The PDK used here is ASAP7 with modified .lib files: the timing, capacitance and power values were changed, while the .lef, .gds and wire RC files are unchanged. All results below are for the modified .lib, and differ from what the original PDK gives.

[src/rtl/stack_mem_ctrl.sv]
// stack_mem_ctrl: data-memory requester with stack pointer, overflow/underflow detection and response pulse.
// Optional macro STACK_GUARD_EN rejects load/store addresses that fall inside the stack region.
module stack_mem_ctrl #(
    parameter int N           = 16,
    parameter int AW          = 9,
    parameter int STACK_TOP   = 511,
    parameter int STACK_DEPTH = 64
) (
    input  logic          clk,
    input  logic          rst,
    input  logic          cmd_valid,
    output logic          cmd_ready,
    input  logic [1:0]    cmd_op,
    input  logic [AW-1:0] cmd_addr,
    input  logic [N-1:0]  cmd_wdata,
    output logic          rsp_valid,
    output logic [N-1:0]  rsp_data,
    output logic          rsp_err,
    output logic          err_ovf,
    output logic          err_unf,
    output logic [AW-1:0] stack_count,
    output logic          mem_wr,
    output logic          mem_rd,
    output logic          mem_psh,
    output logic          mem_pop,
    output logic [AW-1:0] mem_address,
    output logic [AW-1:0] mem_stackpointer,
    output logic [N-1:0]  mem_data_in,
    input  logic [N-1:0]  mem_data_out
);
    typedef enum logic [1:0] {IDLE, ISSUE, CAPTURE, RESP} state_t;
    localparam logic [1:0] OP_LD = 2'b00, OP_ST = 2'b01, OP_PSH = 2'b10, OP_POP = 2'b11;
    localparam logic [AW-1:0] TOP = AW'(STACK_TOP);
    localparam logic [AW-1:0] DEPTH = AW'(STACK_DEPTH);
    localparam logic [AW-1:0] ONE = AW'(1);

    state_t state, state_n;
    logic [1:0] op, op_n;
    logic [AW-1:0] sp, sp_n, cnt_n, addr_n;
    logic [N-1:0] din_n, data_n;
    logic wr_n, rd_n, psh_n, pop_n, valid_n, err_n, ovf_n, unf_n;
    logic full, empty, guard;

    assign cmd_ready = state == IDLE;
    assign mem_stackpointer = sp;
    assign full = cmd_op == OP_PSH && stack_count == DEPTH;
    assign empty = cmd_op == OP_POP && stack_count == '0;
`ifdef STACK_GUARD_EN
    localparam logic [AW-1:0] GUARD_LO = AW'(STACK_TOP - STACK_DEPTH + 1);
    assign guard = !cmd_op[1] && cmd_addr >= GUARD_LO && cmd_addr <= TOP;
`else
    assign guard = 1'b0;
`endif

    always_comb begin
        state_n = state;
        op_n = op;
        sp_n = sp;
        cnt_n = stack_count;
        {wr_n, rd_n, psh_n, pop_n} = '0;
        addr_n = mem_address;
        din_n = mem_data_in;
        data_n = rsp_data;
        valid_n = 1'b0;
        err_n = 1'b0;
        ovf_n = err_ovf;
        unf_n = err_unf;
        unique case (state)
            IDLE: if (cmd_valid) begin
                op_n = cmd_op;
                data_n = '0;
                if (full || empty || guard) begin
                    state_n = RESP;
                    valid_n = 1'b1;
                    err_n = 1'b1;
                    ovf_n = err_ovf | full;
                    unf_n = err_unf | empty;
                end else begin
                    state_n = ISSUE;
                    wr_n = cmd_op == OP_ST;
                    rd_n = cmd_op == OP_LD;
                    psh_n = cmd_op == OP_PSH;
                    pop_n = cmd_op == OP_POP;
                    // push writes the free slot at SP, pop reads the last used slot at SP+1
                    addr_n = cmd_op == OP_PSH ? sp : cmd_op == OP_POP ? sp + ONE : cmd_addr;
                    din_n = cmd_wdata;
                end
            end
            ISSUE: begin
                sp_n = op == OP_PSH ? sp - ONE : op == OP_POP ? sp + ONE : sp;
                cnt_n = op == OP_PSH ? stack_count + ONE : op == OP_POP ? stack_count - ONE : stack_count;
                state_n = (op == OP_LD || op == OP_POP) ? CAPTURE : RESP;
                valid_n = !(op == OP_LD || op == OP_POP);
            end
            CAPTURE: begin
                data_n = mem_data_out;
                state_n = RESP;
                valid_n = 1'b1;
            end
            RESP: state_n = IDLE;
            default: state_n = IDLE;
        endcase
    end

    always_ff @(posedge clk) begin
        if (!rst) begin
            state <= IDLE;
            op <= OP_LD;
            sp <= TOP;
            stack_count <= '0;
            {mem_wr, mem_rd, mem_psh, mem_pop} <= '0;
            mem_address <= '0;
            mem_data_in <= '0;
            rsp_data <= '0;
            rsp_valid <= 1'b0;
            rsp_err <= 1'b0;
            err_ovf <= 1'b0;
            err_unf <= 1'b0;
        end else begin
            state <= state_n;
            op <= op_n;
            sp <= sp_n;
            stack_count <= cnt_n;
            {mem_wr, mem_rd, mem_psh, mem_pop} <= {wr_n, rd_n, psh_n, pop_n};
            mem_address <= addr_n;
            mem_data_in <= din_n;
            rsp_data <= data_n;
            rsp_valid <= valid_n;
            rsp_err <= err_n;
            err_ovf <= ovf_n;
            err_unf <= unf_n;
        end
    end
endmodule

[config.mk]
export PLATFORM = asap7
export DESIGN_NAME = stack_mem_ctrl
export DESIGN_NICKNAME = d
export VERILOG_FILES = /design/src/rtl/stack_mem_ctrl.sv
export SDC_FILE = /design/constraint.sdc
export NUM_CORES = 1
export LEC_CHECK = 0
export ABC_AREA = 1
export BUFFER_PORTS_ARGS = -buffer_cell BUFx2_ASAP7_75t_R
export CAP_MARGIN = 20
export CORE_ASPECT_RATIO = 0.5
export CORE_UTILIZATION = 59
export CORNER = TC
export CTS_CLUSTER_DIAMETER = 25
export CTS_CLUSTER_SIZE = 20
export DETAILED_ROUTE_END_ITERATION = 10
export PLACE_DENSITY = 0.92
export SKIP_LAST_GASP = 1
export SLEW_MARGIN = 20
export SYNTH_ARGS = -nofsm -noshare
export SYNTH_HDL_FRONTEND = slang
export SYNTH_SLANG_ARGS = --single-unit
export TC_NLDM_LIB_FILES = /design/modified/asap7sc7p5t_AO_RVT_TT_nldm_211120.lib /design/modified/asap7sc7p5t_INVBUF_RVT_TT_nldm_220122.lib /design/modified/asap7sc7p5t_OA_RVT_TT_nldm_211120.lib /design/modified/asap7sc7p5t_SIMPLE_RVT_TT_nldm_211120.lib /design/modified/asap7sc7p5t_SEQ_RVT_TT_nldm_220123.lib
[constraint.sdc]
# times in ps, capacitances in fF
create_clock -name clk -period 835 [get_ports clk]
set_input_delay 167 -clock clk [delete_from_list [all_inputs] [get_ports clk]]
set_output_delay 167 -clock clk [all_outputs]
set_load 0.5 [all_outputs]
[asap7_excerpts/config.mk]
# Excerpt of asap7/config.mk
# The design's config.mk overrides what is set with ?=.
export DONT_USE_CELLS          = *x1p*_ASAP7* *xp*_ASAP7*
export DONT_USE_CELLS          += SDF* ICG*
export PLACE_DENSITY ?= 0.60
export MIN_ROUTING_LAYER       ?= M2
export MIN_CLK_ROUTING_LAYER   ?= M4
export MAX_ROUTING_LAYER       ?= M7
[asap7_excerpts/tech.lef]
# Excerpt of asap7/lef/asap7_tech_1x_201209.lef
LAYER M2
  TYPE ROUTING ;
  DIRECTION HORIZONTAL ;
  WIDTH 0.018 ;
  PITCH 0.045 0.036 ;
END M2
LAYER M3
  TYPE ROUTING ;
  DIRECTION VERTICAL ;
  PITCH 0.036 ;
  WIDTH 0.018 ;
END M3
LAYER M4
  TYPE ROUTING ;
  DIRECTION HORIZONTAL ;
  PITCH 0.048 ;
  WIDTH 0.024 ;
END M4
LAYER M5
  TYPE ROUTING ;
  DIRECTION VERTICAL ;
  PITCH 0.048 ;
  WIDTH 0.024 ;
END M5
LAYER M6
  TYPE ROUTING ;
  DIRECTION HORIZONTAL ;
  PITCH 0.064 ;
  WIDTH 0.032 ;
END M6
LAYER M7
  TYPE ROUTING ;
  DIRECTION VERTICAL ;
  PITCH 0.064 ;
  WIDTH 0.032 ;
  TYPE ROUTING ;
  DIRECTION VERTICAL ;
END M7
# Excerpt of asap7/lef/asap7sc7p5t_28_R_1x_220121a.lef
SITE asap7sc7p5t
  CLASS CORE ;
  SIZE 0.054 BY 0.270 ;
END asap7sc7p5t
[asap7_excerpts/setRC.tcl]
# Excerpt of asap7/setRC.tcl
# kohm/um and fF/um, for estimates until the routed wires are extracted.
set_layer_rc -layer M2 -resistance 4.62311E-02 -capacitance 1.84542E-01
set_layer_rc -layer M3 -resistance 3.63251E-02 -capacitance 1.53955E-01
set_layer_rc -layer M4 -resistance 2.03083E-02 -capacitance 1.89434E-01
set_layer_rc -layer M5 -resistance 1.93005E-02 -capacitance 1.71593E-01
set_layer_rc -layer M6 -resistance 1.18619E-02 -capacitance 1.76146E-01
set_layer_rc -layer M7 -resistance 1.25311E-02 -capacitance 1.47030E-01
set_wire_rc -signal -resistance 3.23151E-02 -capacitance 1.73323E-01
set_wire_rc -clock -resistance 5.13971E-02 -capacitance 1.44549E-01
[asap7_excerpts/modified/cells.lib]
/* modified .lib (not the original values) */
/* Excerpt of the modified library that the flow read. It holds, for a selection of cell families,
   the type with the most instances after synthesis of the first run. Some cells of the worst setup
   path after layout of the first run are included. Delay tables are given for some arcs of that
   path, cut to the rows and columns near its slews and loads. Of an arc's conditions, only those
   that set its delay on the path are kept. The other tables are samples, cut to their first index
   points. Units and nominal conditions, the same in each file, are given once. Other cells,
   attributes and tables are omitted. */
/* /design/modified/asap7sc7p5t_AO_RVT_TT_nldm_211120.lib (modified) */
library (asap7sc7p5t_AO_RVT_TT_nldm_211120) {
  delay_model : table_lookup;
  capacitive_load_unit (1,ff);
  leakage_power_unit : "1pW";
  time_unit : "1ps";
  voltage_unit : "1V";
  nom_voltage : 0.7;
  lu_table_template (delay_template_7x7_x1) {
    variable_1 : input_net_transition;
    variable_2 : total_output_net_capacitance;
  }
  cell (AO21x1_ASAP7_75t_R) {
    area : 0.08748;
    leakage_power () {
      value : 152.88;
    }
    pin (Y) {
      direction : output;
      function : "(A1 * A2) + (B)";
      max_capacitance : 46.08;
      timing () {
        related_pin : "A1";
        timing_sense : positive_unate;
        timing_type : combinational;
        cell_rise (delay_template_7x7_x1) {
          index_1 ("5, 10");
          index_2 ("0.72, 1.44, 2.88");
          values ( \
            "22.3819, 26.7749, 34.7574", \
            "23.8691, 28.26, 36.2352" \
          );
        }
      }
    }
    pin (A1) {
      direction : input;
      capacitance : 0.66723;
      rise_capacitance : 0.66723;
      fall_capacitance : 0.656975;
    }
    pin (A2) {
      direction : input;
      capacitance : 0.684024;
      rise_capacitance : 0.684024;
      fall_capacitance : 0.683532;
    }
    pin (B) {
      direction : input;
      capacitance : 0.684884;
      rise_capacitance : 0.677412;
      fall_capacitance : 0.684884;
    }
  }
}
/* /design/modified/asap7sc7p5t_INVBUF_RVT_TT_nldm_220122.lib (modified) */
library (asap7sc7p5t_INVBUF_RVT_TT_nldm_211120) {
  lu_table_template (delay_template_7x7_x1) {
    variable_1 : input_net_transition;
    variable_2 : total_output_net_capacitance;
  }
  power_lut_template (power_template_7x7_x1) {
    variable_1 : input_transition_time;
    variable_2 : total_output_net_capacitance;
  }
  cell (BUFx2_ASAP7_75t_R) {
    area : 0.0729;
    leakage_power () {
      value : 107.777;
    }
    pin (Y) {
      direction : output;
      function : "A";
      max_capacitance : 92.16;
      timing () {
        related_pin : "A";
        timing_sense : positive_unate;
        timing_type : combinational;
        cell_rise (delay_template_7x7_x1) {
          index_1 ("5, 10, 20");
          index_2 ("1.44, 2.88, 5.76");
          values ( \
            "26.737, 31.9717, 41.4047", \
            "29.5436, 34.6683, 44.2742", \
            "34.644, 39.8034, 49.1948" \
          );
        }
      }
    }
    pin (A) {
      direction : input;
      capacitance : 0.758676;
      rise_capacitance : 0.758676;
      fall_capacitance : 0.758607;
    }
  }
  cell (INVx1_ASAP7_75t_R) {
    area : 0.04374;
    leakage_power () {
      value : 43.9966;
    }
    pin (Y) {
      direction : output;
      function : "!A";
      max_capacitance : 46.08;
      timing () {
        related_pin : "A";
        timing_sense : negative_unate;
        timing_type : combinational;
        cell_rise (delay_template_7x7_x1) {
          index_1 ("5, 10");
          index_2 ("0.72, 1.44, 2.88");
          values ( \
            "10.4298, 14.8603, 23.519", \
            "13.136, 17.54, 26.1425" \
          );
        }
      }
      internal_power () {
        related_pin : "A";
        rise_power (power_template_7x7_x1) {
          index_1 ("5, 10");
          index_2 ("0.72, 1.44, 2.88");
          values ( \
            "0.100908, 0.103548, 0.105332", \
            "0.0964767, 0.0989675, 0.0997303" \
          );
        }
      }
    }
    pin (A) {
      direction : input;
      capacitance : 0.793508;
      rise_capacitance : 0.793508;
      fall_capacitance : 0.793148;
    }
  }
}
/* /design/modified/asap7sc7p5t_OA_RVT_TT_nldm_211120.lib (modified) */
library (asap7sc7p5t_OA_RVT_TT_nldm_211120) {
  lu_table_template (delay_template_7x7_x1) {
    variable_1 : input_net_transition;
    variable_2 : total_output_net_capacitance;
  }
  power_lut_template (power_template_7x7_x1) {
    variable_1 : input_transition_time;
    variable_2 : total_output_net_capacitance;
  }
  cell (OA21x2_ASAP7_75t_R) {
    area : 0.10206;
    leakage_power () {
      value : 172.487;
    }
    pin (Y) {
      direction : output;
      function : "(A1 * B) + (A2 * B)";
      max_capacitance : 92.16;
      timing () {
        related_pin : "A1";
        timing_sense : positive_unate;
        timing_type : combinational;
        cell_fall (delay_template_7x7_x1) {
          index_1 ("160, 320");
          index_2 ("1.44, 2.88");
          values ( \
            "53.555, 57.8845", \
            "68.9513, 73.7748" \
          );
        }
      }
      timing () {
        related_pin : "B";
        timing_sense : positive_unate;
        timing_type : combinational;
        when : "(A1 * !A2)";
        cell_fall (delay_template_7x7_x1) {
          index_1 ("5, 10, 20");
          index_2 ("1.44, 2.88");
          values ( \
            "18.4307, 21.6873", \
            "20.394, 23.6476", \
            "24.3152, 27.5687" \
          );
        }
      }
      internal_power () {
        related_pin : "B";
        when : "(!A1 * A2)";
        rise_power (power_template_7x7_x1) {
          index_1 ("5, 10");
          index_2 ("1.44, 2.88, 5.76");
          values ( \
            "0.193944, 0.203316, 0.212825", \
            "0.189809, 0.198899, 0.208651" \
          );
        }
      }
    }
    pin (A1) {
      direction : input;
      capacitance : 0.682261;
      rise_capacitance : 0.672988;
      fall_capacitance : 0.682261;
    }
    pin (A2) {
      direction : input;
      capacitance : 0.719416;
      rise_capacitance : 0.718227;
      fall_capacitance : 0.719416;
    }
    pin (B) {
      direction : input;
      capacitance : 0.704364;
      rise_capacitance : 0.704364;
      fall_capacitance : 0.695087;
    }
  }
  cell (OAI21x1_ASAP7_75t_R) {
    area : 0.11664;
    pin (Y) {
      direction : output;
      function : "(!A1 * !A2) + (!B)";
      max_capacitance : 46.08;
      timing () {
        related_pin : "A2";
        timing_sense : negative_unate;
        timing_type : combinational;
        cell_rise (delay_template_7x7_x1) {
          index_1 ("10, 20, 40");
          index_2 ("11.52, 23.04");
          values ( \
            "58.4849, 106.984", \
            "61.372, 110.038", \
            "67.3984, 115.979" \
          );
        }
      }
    }
    pin (A1) {
      direction : input;
      capacitance : 1.36825;
      rise_capacitance : 1.36825;
      fall_capacitance : 1.34937;
    }
    pin (A2) {
      direction : input;
      capacitance : 1.17157;
      rise_capacitance : 1.17157;
      fall_capacitance : 1.17148;
    }
    pin (B) {
      direction : input;
      capacitance : 1.53835;
      rise_capacitance : 1.53572;
      fall_capacitance : 1.53835;
    }
  }
}
/* /design/modified/asap7sc7p5t_SIMPLE_RVT_TT_nldm_211120.lib (modified) */
library (asap7sc7p5t_SIMPLE_RVT_TT_nldm_211120) {
  lu_table_template (delay_template_7x7_x1) {
    variable_1 : input_net_transition;
    variable_2 : total_output_net_capacitance;
  }
  cell (AND3x1_ASAP7_75t_R) {
    area : 0.08748;
    leakage_power () {
      value : 98.7448;
    }
    pin (Y) {
      direction : output;
      function : "(A * B * C)";
      max_capacitance : 46.08;
      timing () {
        related_pin : "A";
        timing_sense : positive_unate;
        timing_type : combinational;
        cell_rise (delay_template_7x7_x1) {
          index_1 ("20, 40, 80, 160, 320");
          index_2 ("1.44, 2.88, 5.76, 11.52");
          values ( \
            "36.0395, 43.8528, 58.151, 85.8462", \
            "42.0709, 49.9832, 64.3068, 91.9566", \
            "50.0529, 58.03, 72.6387, 100.654", \
            "61.4736, 69.5519, 84.0856, 112.084", \
            "77.3591, 85.8601, 100.481, 128.414" \
          );
        }
      }
    }
    pin (A) {
      direction : input;
      capacitance : 0.619243;
      rise_capacitance : 0.618557;
      fall_capacitance : 0.619243;
    }
    pin (B) {
      direction : input;
      capacitance : 0.580666;
      rise_capacitance : 0.580666;
      fall_capacitance : 0.568156;
    }
    pin (C) {
      direction : input;
      capacitance : 0.579904;
      rise_capacitance : 0.579904;
      fall_capacitance : 0.566241;
    }
  }
  cell (FAx1_ASAP7_75t_R) {
    area : 0.20412;
    leakage_power () {
      value : 318.284;
    }
    pin (CON) {
      direction : output;
      function : "(!A * !B) + (!A * !CI) + (!B * !CI)";
      max_capacitance : 46.08;
      timing () {
        related_pin : "A";
        timing_sense : negative_unate;
        timing_type : combinational;
        cell_rise (delay_template_7x7_x1) {
          index_1 ("5, 10");
          index_2 ("0.72, 1.44");
          values ( \
            "35.7499, 46.237", \
            "38.7278, 49.3149" \
          );
        }
      }
    }
    pin (SN) {
      direction : output;
      function : "(A * B * !CI) + (A * !B * CI) + (!A * B * CI) + (!A * !B * !CI)";
      max_capacitance : 46.08;
    }
    pin (A) {
      direction : input;
      capacitance : 2.37505;
      rise_capacitance : 2.37028;
      fall_capacitance : 2.37505;
    }
    pin (B) {
      direction : input;
      capacitance : 2.59572;
      rise_capacitance : 2.59462;
      fall_capacitance : 2.59572;
    }
    pin (CI) {
      direction : input;
      capacitance : 1.9428;
      rise_capacitance : 1.93999;
      fall_capacitance : 1.9428;
    }
  }
  cell (NAND2x1_ASAP7_75t_R) {
    area : 0.08748;
    leakage_power () {
      value : 142.327;
    }
    pin (Y) {
      direction : output;
      function : "(!A) + (!B)";
      max_capacitance : 46.08;
      timing () {
        related_pin : "B";
        timing_sense : negative_unate;
        timing_type : combinational;
        cell_fall (delay_template_7x7_x1) {
          index_1 ("20, 40");
          index_2 ("0.72, 1.44");
          values ( \
            "14.9151, 19.1388", \
            "18.8394, 24.6728" \
          );
        }
      }
    }
    pin (A) {
      direction : input;
      capacitance : 0.950576;
      rise_capacitance : 0.950576;
      fall_capacitance : 0.915812;
    }
    pin (B) {
      direction : input;
      capacitance : 0.950718;
      rise_capacitance : 0.949289;
      fall_capacitance : 0.950718;
    }
  }
  cell (NOR2x1_ASAP7_75t_R) {
    area : 0.08748;
    leakage_power () {
      value : 69.7534;
    }
    pin (Y) {
      direction : output;
      function : "(!A * !B)";
      max_capacitance : 46.08;
      timing () {
        related_pin : "B";
        timing_sense : negative_unate;
        timing_type : combinational;
        cell_fall (delay_template_7x7_x1) {
          index_1 ("160, 320");
          index_2 ("5.76, 11.52");
          values ( \
            "97.8139, 139.266", \
            "132.406, 188.12" \
          );
        }
      }
    }
    pin (A) {
      direction : input;
      capacitance : 0.951292;
      rise_capacitance : 0.915556;
      fall_capacitance : 0.951292;
    }
    pin (B) {
      direction : input;
      capacitance : 0.966321;
      rise_capacitance : 0.966321;
      fall_capacitance : 0.963974;
    }
  }
  cell (OR3x1_ASAP7_75t_R) {
    area : 0.08748;
    leakage_power () {
      value : 81.9928;
    }
    pin (Y) {
      direction : output;
      function : "(A) + (B) + (C)";
      max_capacitance : 46.08;
      timing () {
        related_pin : "A";
        timing_sense : positive_unate;
        timing_type : combinational;
        cell_rise (delay_template_7x7_x1) {
          index_1 ("5, 10, 20");
          index_2 ("0.72, 1.44");
          values ( \
            "15.4335, 18.9834", \
            "17.3773, 20.9205", \
            "20.7123, 24.2641" \
          );
        }
      }
    }
    pin (A) {
      direction : input;
      capacitance : 0.561934;
      rise_capacitance : 0.561934;
      fall_capacitance : 0.559941;
    }
    pin (B) {
      direction : input;
      capacitance : 0.525409;
      rise_capacitance : 0.514656;
      fall_capacitance : 0.525409;
    }
    pin (C) {
      direction : input;
      capacitance : 0.525681;
      rise_capacitance : 0.513924;
      fall_capacitance : 0.525681;
    }
  }
  cell (XOR2x2_ASAP7_75t_R) {
    area : 0.16038;
    leakage_power () {
      value : 222.544;
    }
    pin (Y) {
      direction : output;
      function : "(A * !B) + (!A * B)";
      max_capacitance : 92.16;
      timing () {
        related_pin : "A";
        timing_sense : positive_unate;
        timing_type : combinational;
        when : "!B";
        cell_rise (delay_template_7x7_x1) {
          index_1 ("5, 10");
          index_2 ("1.44, 2.88");
          values ( \
            "26.205, 30.6492", \
            "27.5773, 32.0185" \
          );
        }
      }
    }
    pin (A) {
      direction : input;
      capacitance : 1.2063;
      rise_capacitance : 1.09928;
      fall_capacitance : 1.2063;
    }
    pin (B) {
      direction : input;
      capacitance : 1.27336;
      rise_capacitance : 1.27336;
      fall_capacitance : 1.26328;
    }
  }
}
/* /design/modified/asap7sc7p5t_SEQ_RVT_TT_nldm_220123.lib (modified) */
library (asap7sc7p5t_SEQ_RVT_TT_nldm_220123) {
  lu_table_template (delay_template_7x7) {
    variable_1 : input_net_transition;
    variable_2 : total_output_net_capacitance;
  }
  power_lut_template (passive_power_template_7x1) {
    variable_1 : input_transition_time;
  }
  cell (DFFHQNx1_ASAP7_75t_R) {
    area : 0.2916;
    leakage_power () {
      value : 257.305;
    }
    pin (QN) {
      direction : output;
      function : "IQN";
      max_capacitance : 46.08;
      timing () {
        related_pin : "CLK";
        timing_sense : non_unate;
        timing_type : rising_edge;
        cell_rise (delay_template_7x7) {
          index_1 ("20, 40");
          index_2 ("1.44, 2.88, 5.76");
          values ( \
            "106.121, 120.964, 145.848", \
            "116.225, 131.078, 155.954" \
          );
        }
      }
    }
    pin (CLK) {
      direction : input;
      capacitance : 0.450999;
      rise_capacitance : 0.450744;
      fall_capacitance : 0.450999;
      internal_power () {
        when : "(!D * !QN)";
        fall_power (passive_power_template_7x1) {
          index_1 ("5, 10, 20");
          values ( \
            "0.56236, 0.558997, 0.553216" \
          );
        }
      }
    }
    pin (D) {
      direction : input;
      capacitance : 0.530881;
      rise_capacitance : 0.530881;
      fall_capacitance : 0.527921;
    }
    ff (IQN,IQNN) {
      clocked_on : "CLK";
      next_state : "!D";
    }
  }
}
The following results are with the modified .lib, not the original.
* Use of the excerpt's cells after synthesis of the first run *
cells by type
  library cell      count  total area (µm²)
  INVx1             83     3.630
  DFFHQNx1          71     20.704
  OA21x2            45     4.593
  AND3x1            37     3.237
  NAND2x1           30     2.624
  OR3x1             26     2.274
  AO21x1            22     1.925
  BUFx2             20     1.458
  OAI21x1           17     1.983
  NOR2x1            15     1.312
  XOR2x2            14     2.245
  FAx1              1      0.204
  other types (25)  97     11.008
  all cells         478    57.197

* Worst setup path after layout of the first run, arc by arc *
Loads are pin plus wire capacitance. Wire resistance can move a delay away from a plain table lookup.

start of the path
  kind = register to register
  clock arrival at the launching flip-flop = 112.0 ps

arcs
  library cell  pins     edge in and out  wire delay to the input (ps)  input transition (ps)  fanout  output load (fF)  cell delay (ps)  arrival at the output (ps)
  DFFHQNx1      CLK->QN  rise->rise       0.0                           37.7                   5       5.57              152.8            264.8
  AND3x1        A->Y     rise->rise       0.7                           113.7                  3       3.17              64.2             329.7
  AND3x1        A->Y     rise->rise       0.1                           43.0                   2       1.96              45.4             375.3
  NAND2x1       B->Y     rise->fall       0.2                           30.4                   1       1.33              21.2             396.7
  OAI21x1       A2->Y    fall->rise       0.1                           24.4                   22      15.89             78.6             475.4
  NOR2x1        B->Y     rise->fall       3.7                           165.0                  13      11.07             136.6            615.7
  OA21x2        A1->Y    fall->fall       1.5                           167.7                  1       0.84              52.5             669.6
  OA21x2        B->Y     fall->fall       0.1                           14.4                   1       0.66              20.3             690.0

at the end point
  arrival = 690.1 ps
  data required time = 947.1 ps
  slack = 257.0 ps

The following results are with the modified .lib, not the original.
==> Flow_metrics.wiki, run 1 <==
{| class="wikitable"
! Metric !! Value
|-
| Outcome || completed
|-
| Maximum number of pins on one net before global-route repair || 60
|-
| Final GP Congestion || approximately 0.58
|-
| Iteration-0 DRC count of the detailed router || ~130
|-
| Portion of the clock cycle consumed by the worst path in the final layout || 0.692
|-
| Peak fanout along the critical path || 22
|-
| Clock latency on the worst-skew pair || around 110 ps
|-
| Top library cells by usage in the layout, fill and taps aside || BUFx2 (114), INVx1 (83), DFFHQNx1 (71)
|-
| Effective utilization at floorplan || 0.611
|-
| Setup slack of the worst register-to-register path || 257 ps
|-
| Vias post-DR || between 4,000 and 5,000
|-
| Synthesized instance count || ~480
|-
| Class of the worst hold path || primary input to register
|-
| Routed Antenna Nets || 0
|-
| Number of synthesized register bits || around 70
|-
| Instance count along the most critical hold path || 2
|-
| Number of hold-repair buffers added at the cts stage || 0
|-
| Worst-margin pin slew || ~230 ps
|-
| IO Count || 114
|-
| Multi-input gate area in the final layout || about 30 um^2
|-
| Clock network power share || 0.237
|-
| M2 WL || 417 um
|-
| Number of inserted filler cells in the final layout || about 480
|-
| Detailed-route wire length per cell || 1.84 um
|-
| Post-synthesis net count || 525
|-
| Total core area || 93.7 um^2
|-
| Number of buffer cells added on primary ports || 113
|-
| Syn avg cell area || 0.120 um^2
|-
| Reg-to-reg endpoint || mem_address[4]
|-
| Global routing usage summed across all routing layers || 0.102
|-
| Site row count || 25
|-
| Clock tree from TritonCTS || built
|-
| Post-route minimum period || 578 ps
|-
| Sequential area share after synthesis || 0.362
|-
| Startpoint Class || register
|-
| Root buffer cell || BUFx4
|-
| Biggest area consumer among synthesized cells || DFFHQNx1
|-
| Share of flip-flops with an asynchronous set or reset after synthesis || 0
|-
| Full die area || roughly 140 um^2
|-
| Total Negative Setup Slacks || 0 ps
|-
| Post-CTS sizing || 0
|-
| Sequential share of power || 0.402
|-
| Most common cell after layout, fill and taps aside || BUFx2
|-
| Terminating pin of the worst hold path || op[1]
|-
| YS warnings || 1
|-
| Internal Dissipation || 0.201 mW
|-
| Source of the worst register-to-register timing path || stack_count[0]
|-
| Post-route design area || ~67 um^2
|-
| Chip Width || approximately 16 um
|-
| Switching share of power || 0.338
|-
| Via count of the first global-routing pass || between 4,000 and 5,000
|-
| Placed Cells incl. Taps || between 600 and 700
|-
| Post-layout net count || 630
|-
| Achievable frequency || between 1500 and 2000 MHz
|-
| CP required || between 900 and 1000 ps
|-
| Number of buffers created by CTS || 9
|-
| Final cell utilization of the core || 0.713
|-
| Net Sw Power || 0.102 mW
|-
| Power Dens Cells || between 4000 and 5000 nW/um^2
|-
| Area delta synth->final || 16.9%
|-
| Hold violation total from the final report || 0
|-
| Number of distinct library cell variants in the gate-level netlist after synthesis || 37
|-
| Drc violations || 0
|-
| Clock Pin Slew Worst Setup and Hold Paths || about 38 ps
|-
| Worst-case setup slack after placement || between 150 and 200 ps
|-
| Count of endpoints failing setup in the final report || 0
|-
| Fraction of synthesized cell area taken by the top area cell type || 0.362
|-
| Kind of critical path || register to register
|-
| Pleak || roughly 63 nW
|-
| Final number of max-transition violations || 0
|-
| Crit end category || register
|-
| Total of max-cap violations || 0
|-
| Area after DPL || 65.1 um^2
|-
| Launch instance of the worst min-delay path || cmd_op[1]
|-
| Slew Limit Headroom || 0.283
|-
| Arrival time of the worst setup path || around 690 ps
|-
| Worst Slack Setup Final || about 260 ps
|-
| First-pass GRT wire length || approximately 1900 um
|-
| Number of sinks handled by clock tree synthesis || just over 70
|-
| Proportion of layout cells with a drive suffix above 1 || 0.405
|-
| Commonest register cell after synthesis || DFFHQNx1
|-
| Detailed-routed wire length on M3 || approximately 530 um
|-
| FF/Latch Area || 20.7 um^2
|-
| Clk buf depth || 2
|-
| Post-synthesis instance area || 57.2 um^2
|-
| Antenna cell count || 0
|-
| Y dimension of the die || around 9.0 um
|-
| Setup Skew || roughly 8.0 ps
|-
| Main area contributors after synthesis || DFFHQNx1 (36%), OA21x2 (8.0%), INVx1 (6.3%)
|-
| Cell count of the worst reg-to-reg path || 7
|-
| Total iterations of the first detailed-routing run || 4
|-
| Post-DR vias/cell || between 6 and 7
|-
| Remaining global-route overflow || 0
|-
| Dpl hpwl || a little under 900 um
|-
| Final Routed Wirelength || 1170 um
|-
| Length of routed M4 wiring || about 160 um
|-
| H-tree depth || 3
|-
| Max rail drop VDD || between 1 and 1.5 mV
|-
| Setup repair after global routing missed its margin || no
|-
| Number of buffers added for setup after CTS || 0
|-
| Count of placed standard cells in the final layout, fillers left out || between 600 and 700
|-
| Combinational power share || 0.362
|}
## critical path, stage by stage (launching register included)
cell and delay, ps:
DFFHQNx1 153, AND3x1 64, AND3x1 45, NAND2x1 21, OAI21x1 79, NOR2x1 137, OA21x2 52, OA21x2 20
## sequential cells by signal (all words and copies together), names as in the netlist
signal	cells
mem_data_in	16
rsp_data	16
mem_address	9
mem_stackpointer	9
stack_count	9
op	2
state	2
err_ovf	1
err_unf	1
mem_pop	1
mem_psh	1
mem_rd	1
mem_wr	1
rsp_err	1
rsp_valid	1
## cells by family after synthesis
group / Yosys count / share of synthesized area
DFF: 71 / 0.362
adders and majority gates: 1 / 0.00357
buffers and inverters: 116 / 0.114
xor gates and xnor gates: 17 / 0.0482
AOI/OAI and AO/OA: 124 / 0.236
and+or+nand+nor: 149 / 0.236
## through the flow
stage	hold WS, ps	total power [mW]
finish	80.9	0.303
detailed placement	114	0.235
CTS	78.2	0.303
global placement	114	0.233
global route	76.0	0.312
floorplan	112	0.214
## how the worst max path moves through the flow
stage	from	endpoint	depth (start not counted)
2_1_floorplan	op[1]	stack_count[6]	10
3_3_place_gp	cmd_op[1]	mem_address[4]	8
3_5_place_dp	cmd_op[1]	mem_data_in[4]	9
4_1_cts	op[1]	stack_count[8]	10
5_1_grt	stack_count[0]	mem_address[3]	7
6_report	stack_count[0]	mem_address[4]	7
## power by group through the flow
stage	sequential (mW)	combinational [mW]	clock, mW
final	0.122	0.110	0.0718
after global routing	0.122	0.115	0.0753
after CTS	0.122	0.108	0.0723
after detailed placement	0.127	0.108	0
after global placement	0.127	0.106	0
after floorplan	0.125	0.0894	0
## cell type report
type | instances | share of cell area
clock buffers | 13 | 0.0201
clock inverters | 3 | 0.00349
inverters | 88 | 0.0602
multi-input cells | 291 | 0.448
flip-flops and latches | 71 | 0.310
well taps | 50 | 0.0218
repair buffers | 122 | 0.136
## synthesized netlist by cell type (all sizes together) (3+ instances only)
cell,instances
INV,88
DFFHQN,71
OA21,45
AND3,37
NAND2,31
AND2,30
BUF,28
OR3,26
AO21,23
AO32,17
OAI21,17
NOR2,15
XOR2,14
AOI21,6
AO221,5
AO22,5
NOR3,4
AND4,3
XNOR2,3
## metal layers
layer | vias up | track usage
M2 | 2263 | 0.229
M5 | 2 | 0.0425
M1 | 1781 | -
M4 | 82 | 0.0377
M6 | 0 | 0
M7 | - | 0
M3 | 326 | 0.192
Note: power is estimated with default switching activity, not from simulation.
==> run 2, diff against run 1 <==
- CORE_UTILIZATION: 59 -> 54
- PLACE_DENSITY: 0.92 -> 0.86
- clock period: 835 -> 580 ps (I/O delays scaled with it)
The following results are with the modified .lib, not the original.
==> run 2 against run 1 <==
  * Via count up 0.36%
  * Sequential share of layout area is 0.27 points lower
  * Routed wire length decreased by 0.68%
  * Clock-buffer cell count fell by 2
  * Fmax rose by 4.1%
  * Cell count up 1.3%
  * Die area rose by 7.6%
  * Clock power is 42% higher
==> Flow_metrics.wiki, run 2 (synthesis gave the netlist of run 1 again) <==
{| class="wikitable"
! Metric !! Value
|-
| Count of endpoints failing setup in the final report || 0 (unchanged)
|-
| Worst Slack Setup Final || 24.6 ps (-232 ps)
|-
| Leading registers by flop count || mem_data_in (16), rsp_data (16)
|-
| CP cell instances || INVx8, NAND2x2, INVx2, FAx1, OAI21x1, OAI21x1, NAND2x1, AOI21x1, OAI21x1, AOI21x1
|-
| Crit end category || register
|-
| Top delay family on crit path || flip-flops
|-
| Total core area || 102 um^2 (+8.9%)
|-
| Launch instance of the worst min-delay path || cmd_op[1]
|-
| Number of buffers added for setup after CTS || 0 (unchanged)
|-
| Source of the worst register-to-register timing path || op[1]
|-
| Routed Antenna Nets || 0 (unchanged)
|-
| Post-route minimum period || 555 ps (-22.6 ps)
|-
| Root buffer cell || BUFx4
|-
| Post-CTS sizing || 0 (unchanged)
|-
| Number of buffers created by CTS || 9 (unchanged)
|-
| Y dimension of the die || 9.28 um (+3.5%)
|-
| Clock Pin Slew Worst Setup and Hold Paths || 37 ps (about the same)
|-
| Setup slack of the worst register-to-register path || 25 ps (-232 ps)
|-
| Worst-margin pin slew || 181 ps (-48.5 ps)
|-
| Startpoint Class || register
|-
| CP dominant cell by count || OAI21x1
|-
| Effective utilization at floorplan || 0.561 (-0.0497)
|-
| Proportion of layout cells with a drive suffix above 1 || 0.412 (+0.00770)
|-
| Via count of the first global-routing pass || 4,047 (-1.8%)
|-
| Kind of critical path || register to register
|-
| Detailed-route wire length per cell || 1.80 um (-1.9%)
|-
| Area delta synth->final || 17.9%
|-
| Maximum number of pins on one net before global-route repair || 39 (-35%)
|-
| Chip Width || 16.6 um (+4.0%)
|-
| Worst-case setup slack after placement || 17.0 ps (-174 ps)
|-
| Top library cells by usage in the layout, fill and taps aside || BUFx2 (113), INVx1 (83), DFFHQNx1 (71)
|-
| Final Routed Wirelength || 1170 um (-0.68%)
|-
| Remaining global-route overflow || 0 (unchanged)
|-
| Terminating pin of the worst hold path || op[1]
|-
| Pleak || 64.2 nW (+1.2%)
|-
| Buffers & Inverters on Critical Path || 2 (+2)
|-
| Slowest-stage cell, CP || DFFHQNx1
|-
| Global routing usage summed across all routing layers || 0.0929 (-0.00939)
|-
| Number of hold-repair buffers added at the cts stage || 0 (unchanged)
|-
| Site row count || 26 (+4.0%)
|-
| First-pass GRT wire length || 1870 um (+0.54%)
|-
| Total iterations of the first detailed-routing run || 4 (unchanged)
|-
| Most common cell after layout, fill and taps aside || BUFx2
|-
| Total Negative Setup Slacks || 0 ps (unchanged)
|-
| Power Dens Cells || 6460 nW/um^2 (+42%)
|-
| Setup repair after global routing missed its margin || no
|-
| Hold_ws || 27.5 ps (-53.4 ps)
|-
| Iteration-0 DRC count of the detailed router || 86 (-33%)
|-
| Arrival time of the worst setup path || 641 ps (-49 ps)
|-
| Clock latency on the worst-skew pair || 112 ps (about the same)
|-
| Post-layout net count || 636 (+0.95%)
|-
| Number of buffer cells added on primary ports || 113 (unchanged)
|-
| Class of the worst hold path || primary input to register
|-
| Achievable frequency || 1800 MHz (+4.1%)
|-
| Max rail drop VDD || 2.08 mV (+56%)
|-
| Total of max-cap violations || 0 (unchanged)
|-
| Instance count along the most critical hold path || 2 (unchanged)
|-
| Reg-to-reg endpoint || stack_count[8]
|-
| Cell count of the worst reg-to-reg path || 10 (+3)
|-
| Drc violations || 0 (unchanged)
|-
| Vias post-DR || 4,470 (+0.36%)
|-
| Post-DR vias/cell || 6.92 (-0.88%)
|-
| Portion of the clock cycle consumed by the worst path in the final layout || 0.958 (+0.265)
|-
| Setup Skew || 8.04 ps (+0.0338 ps)
|-
| Clock tree from TritonCTS || built
|-
| Slowest cell delay on critical path || 163 ps (+10 ps)
|-
| Antenna cell count || 0 (unchanged)
|-
| Final GP Congestion || 0.563 (-2.3%)
|-
| Slew Limit Headroom || 0.434 (+0.152)
|-
| Full die area || 154 um^2 (+7.6%)
|-
| IO Count || 114 (unchanged)
|-
| Clk buf depth || 2 (unchanged)
|-
| Design Power || 0.435 mW (+44%)
|-
| Hold violation total from the final report || 0 (unchanged)
|-
| H-tree depth || 3 (unchanged)
|-
| Dpl hpwl || 879 um (-0.79%)
|-
| Number of sinks handled by clock tree synthesis || 71 (unchanged)
|-
| Outcome || completed
|-
| Peak fanout along the critical path || 10 (-55%)
|-
| CP required || 666 ps (-281 ps)
|-
| Final number of max-transition violations || 0 (unchanged)
|}
## run 2: changes by cell type in the layout (fill, tap and decap cells not counted)
cell,change
BUFx2,-1
NOR2x1,-1
NOR2x2,+1
INVx4,+2
BUFx4f,-2
BUFx3,+7
## run 2: per-stage QoR
stage          utilization  std cells  instance area (um^2)
6_report             0.661        646                  67.4
5_1_grt              0.661        646                  67.4
4_1_cts              0.661        646                  67.4
3_5_place_dp         0.645        630                  65.8
3_3_place_gp         0.645        630                  65.8
2_1_floorplan            -        478                  57.2
## run 2: final cells by class
| class | count | area (um^2) |
|---|---|---|
| fillers | 555 | 34.5 |
| multi-input cells | 291 | 30.0 |
| flip-flops and latches | 71 | 20.7 |
| repair buffers | 128 | 9.61 |
| inverters | 88 | 4.02 |
| well taps | 52 | 1.52 |
| clock buffers | 11 | 1.15 |
| clock inverters | 5 | 0.408 |
## run 2: worst max path at each step
| stage | from | to | depth (start not counted) |
|---|---|---|---|
| final | op[1] | stack_count[8] | 10 |
| after global routing | op[1] | stack_count[8] | 10 |
| after CTS | stack_count[0] | mem_address[3] | 7 |
| after detailed placement | stack_count[0] | mem_address[5] | 7 |
| after global placement | stack_count[0] | mem_address[5] | 7 |
| after floorplan | op[1] | stack_count[6] | 10 |
## run 2: where the power goes
part           switching [mW]  internal, mW
Sequential             0.0112         0.164
Clock                  0.0569        0.0448
Combinational          0.0817        0.0770
## run 2: layer usage
layer  wire, um  global-route usage  vias to the layer above  part of all wire
M7            0                   0                        -                 0
M6            0                   0                        0                 0
M5           65              0.0342                        0             0.056
M4          124              0.0360                       82              0.11
M3          521               0.168                      315              0.45
M2          454               0.217                     2279              0.39
M1            -                   -                     1794                 -
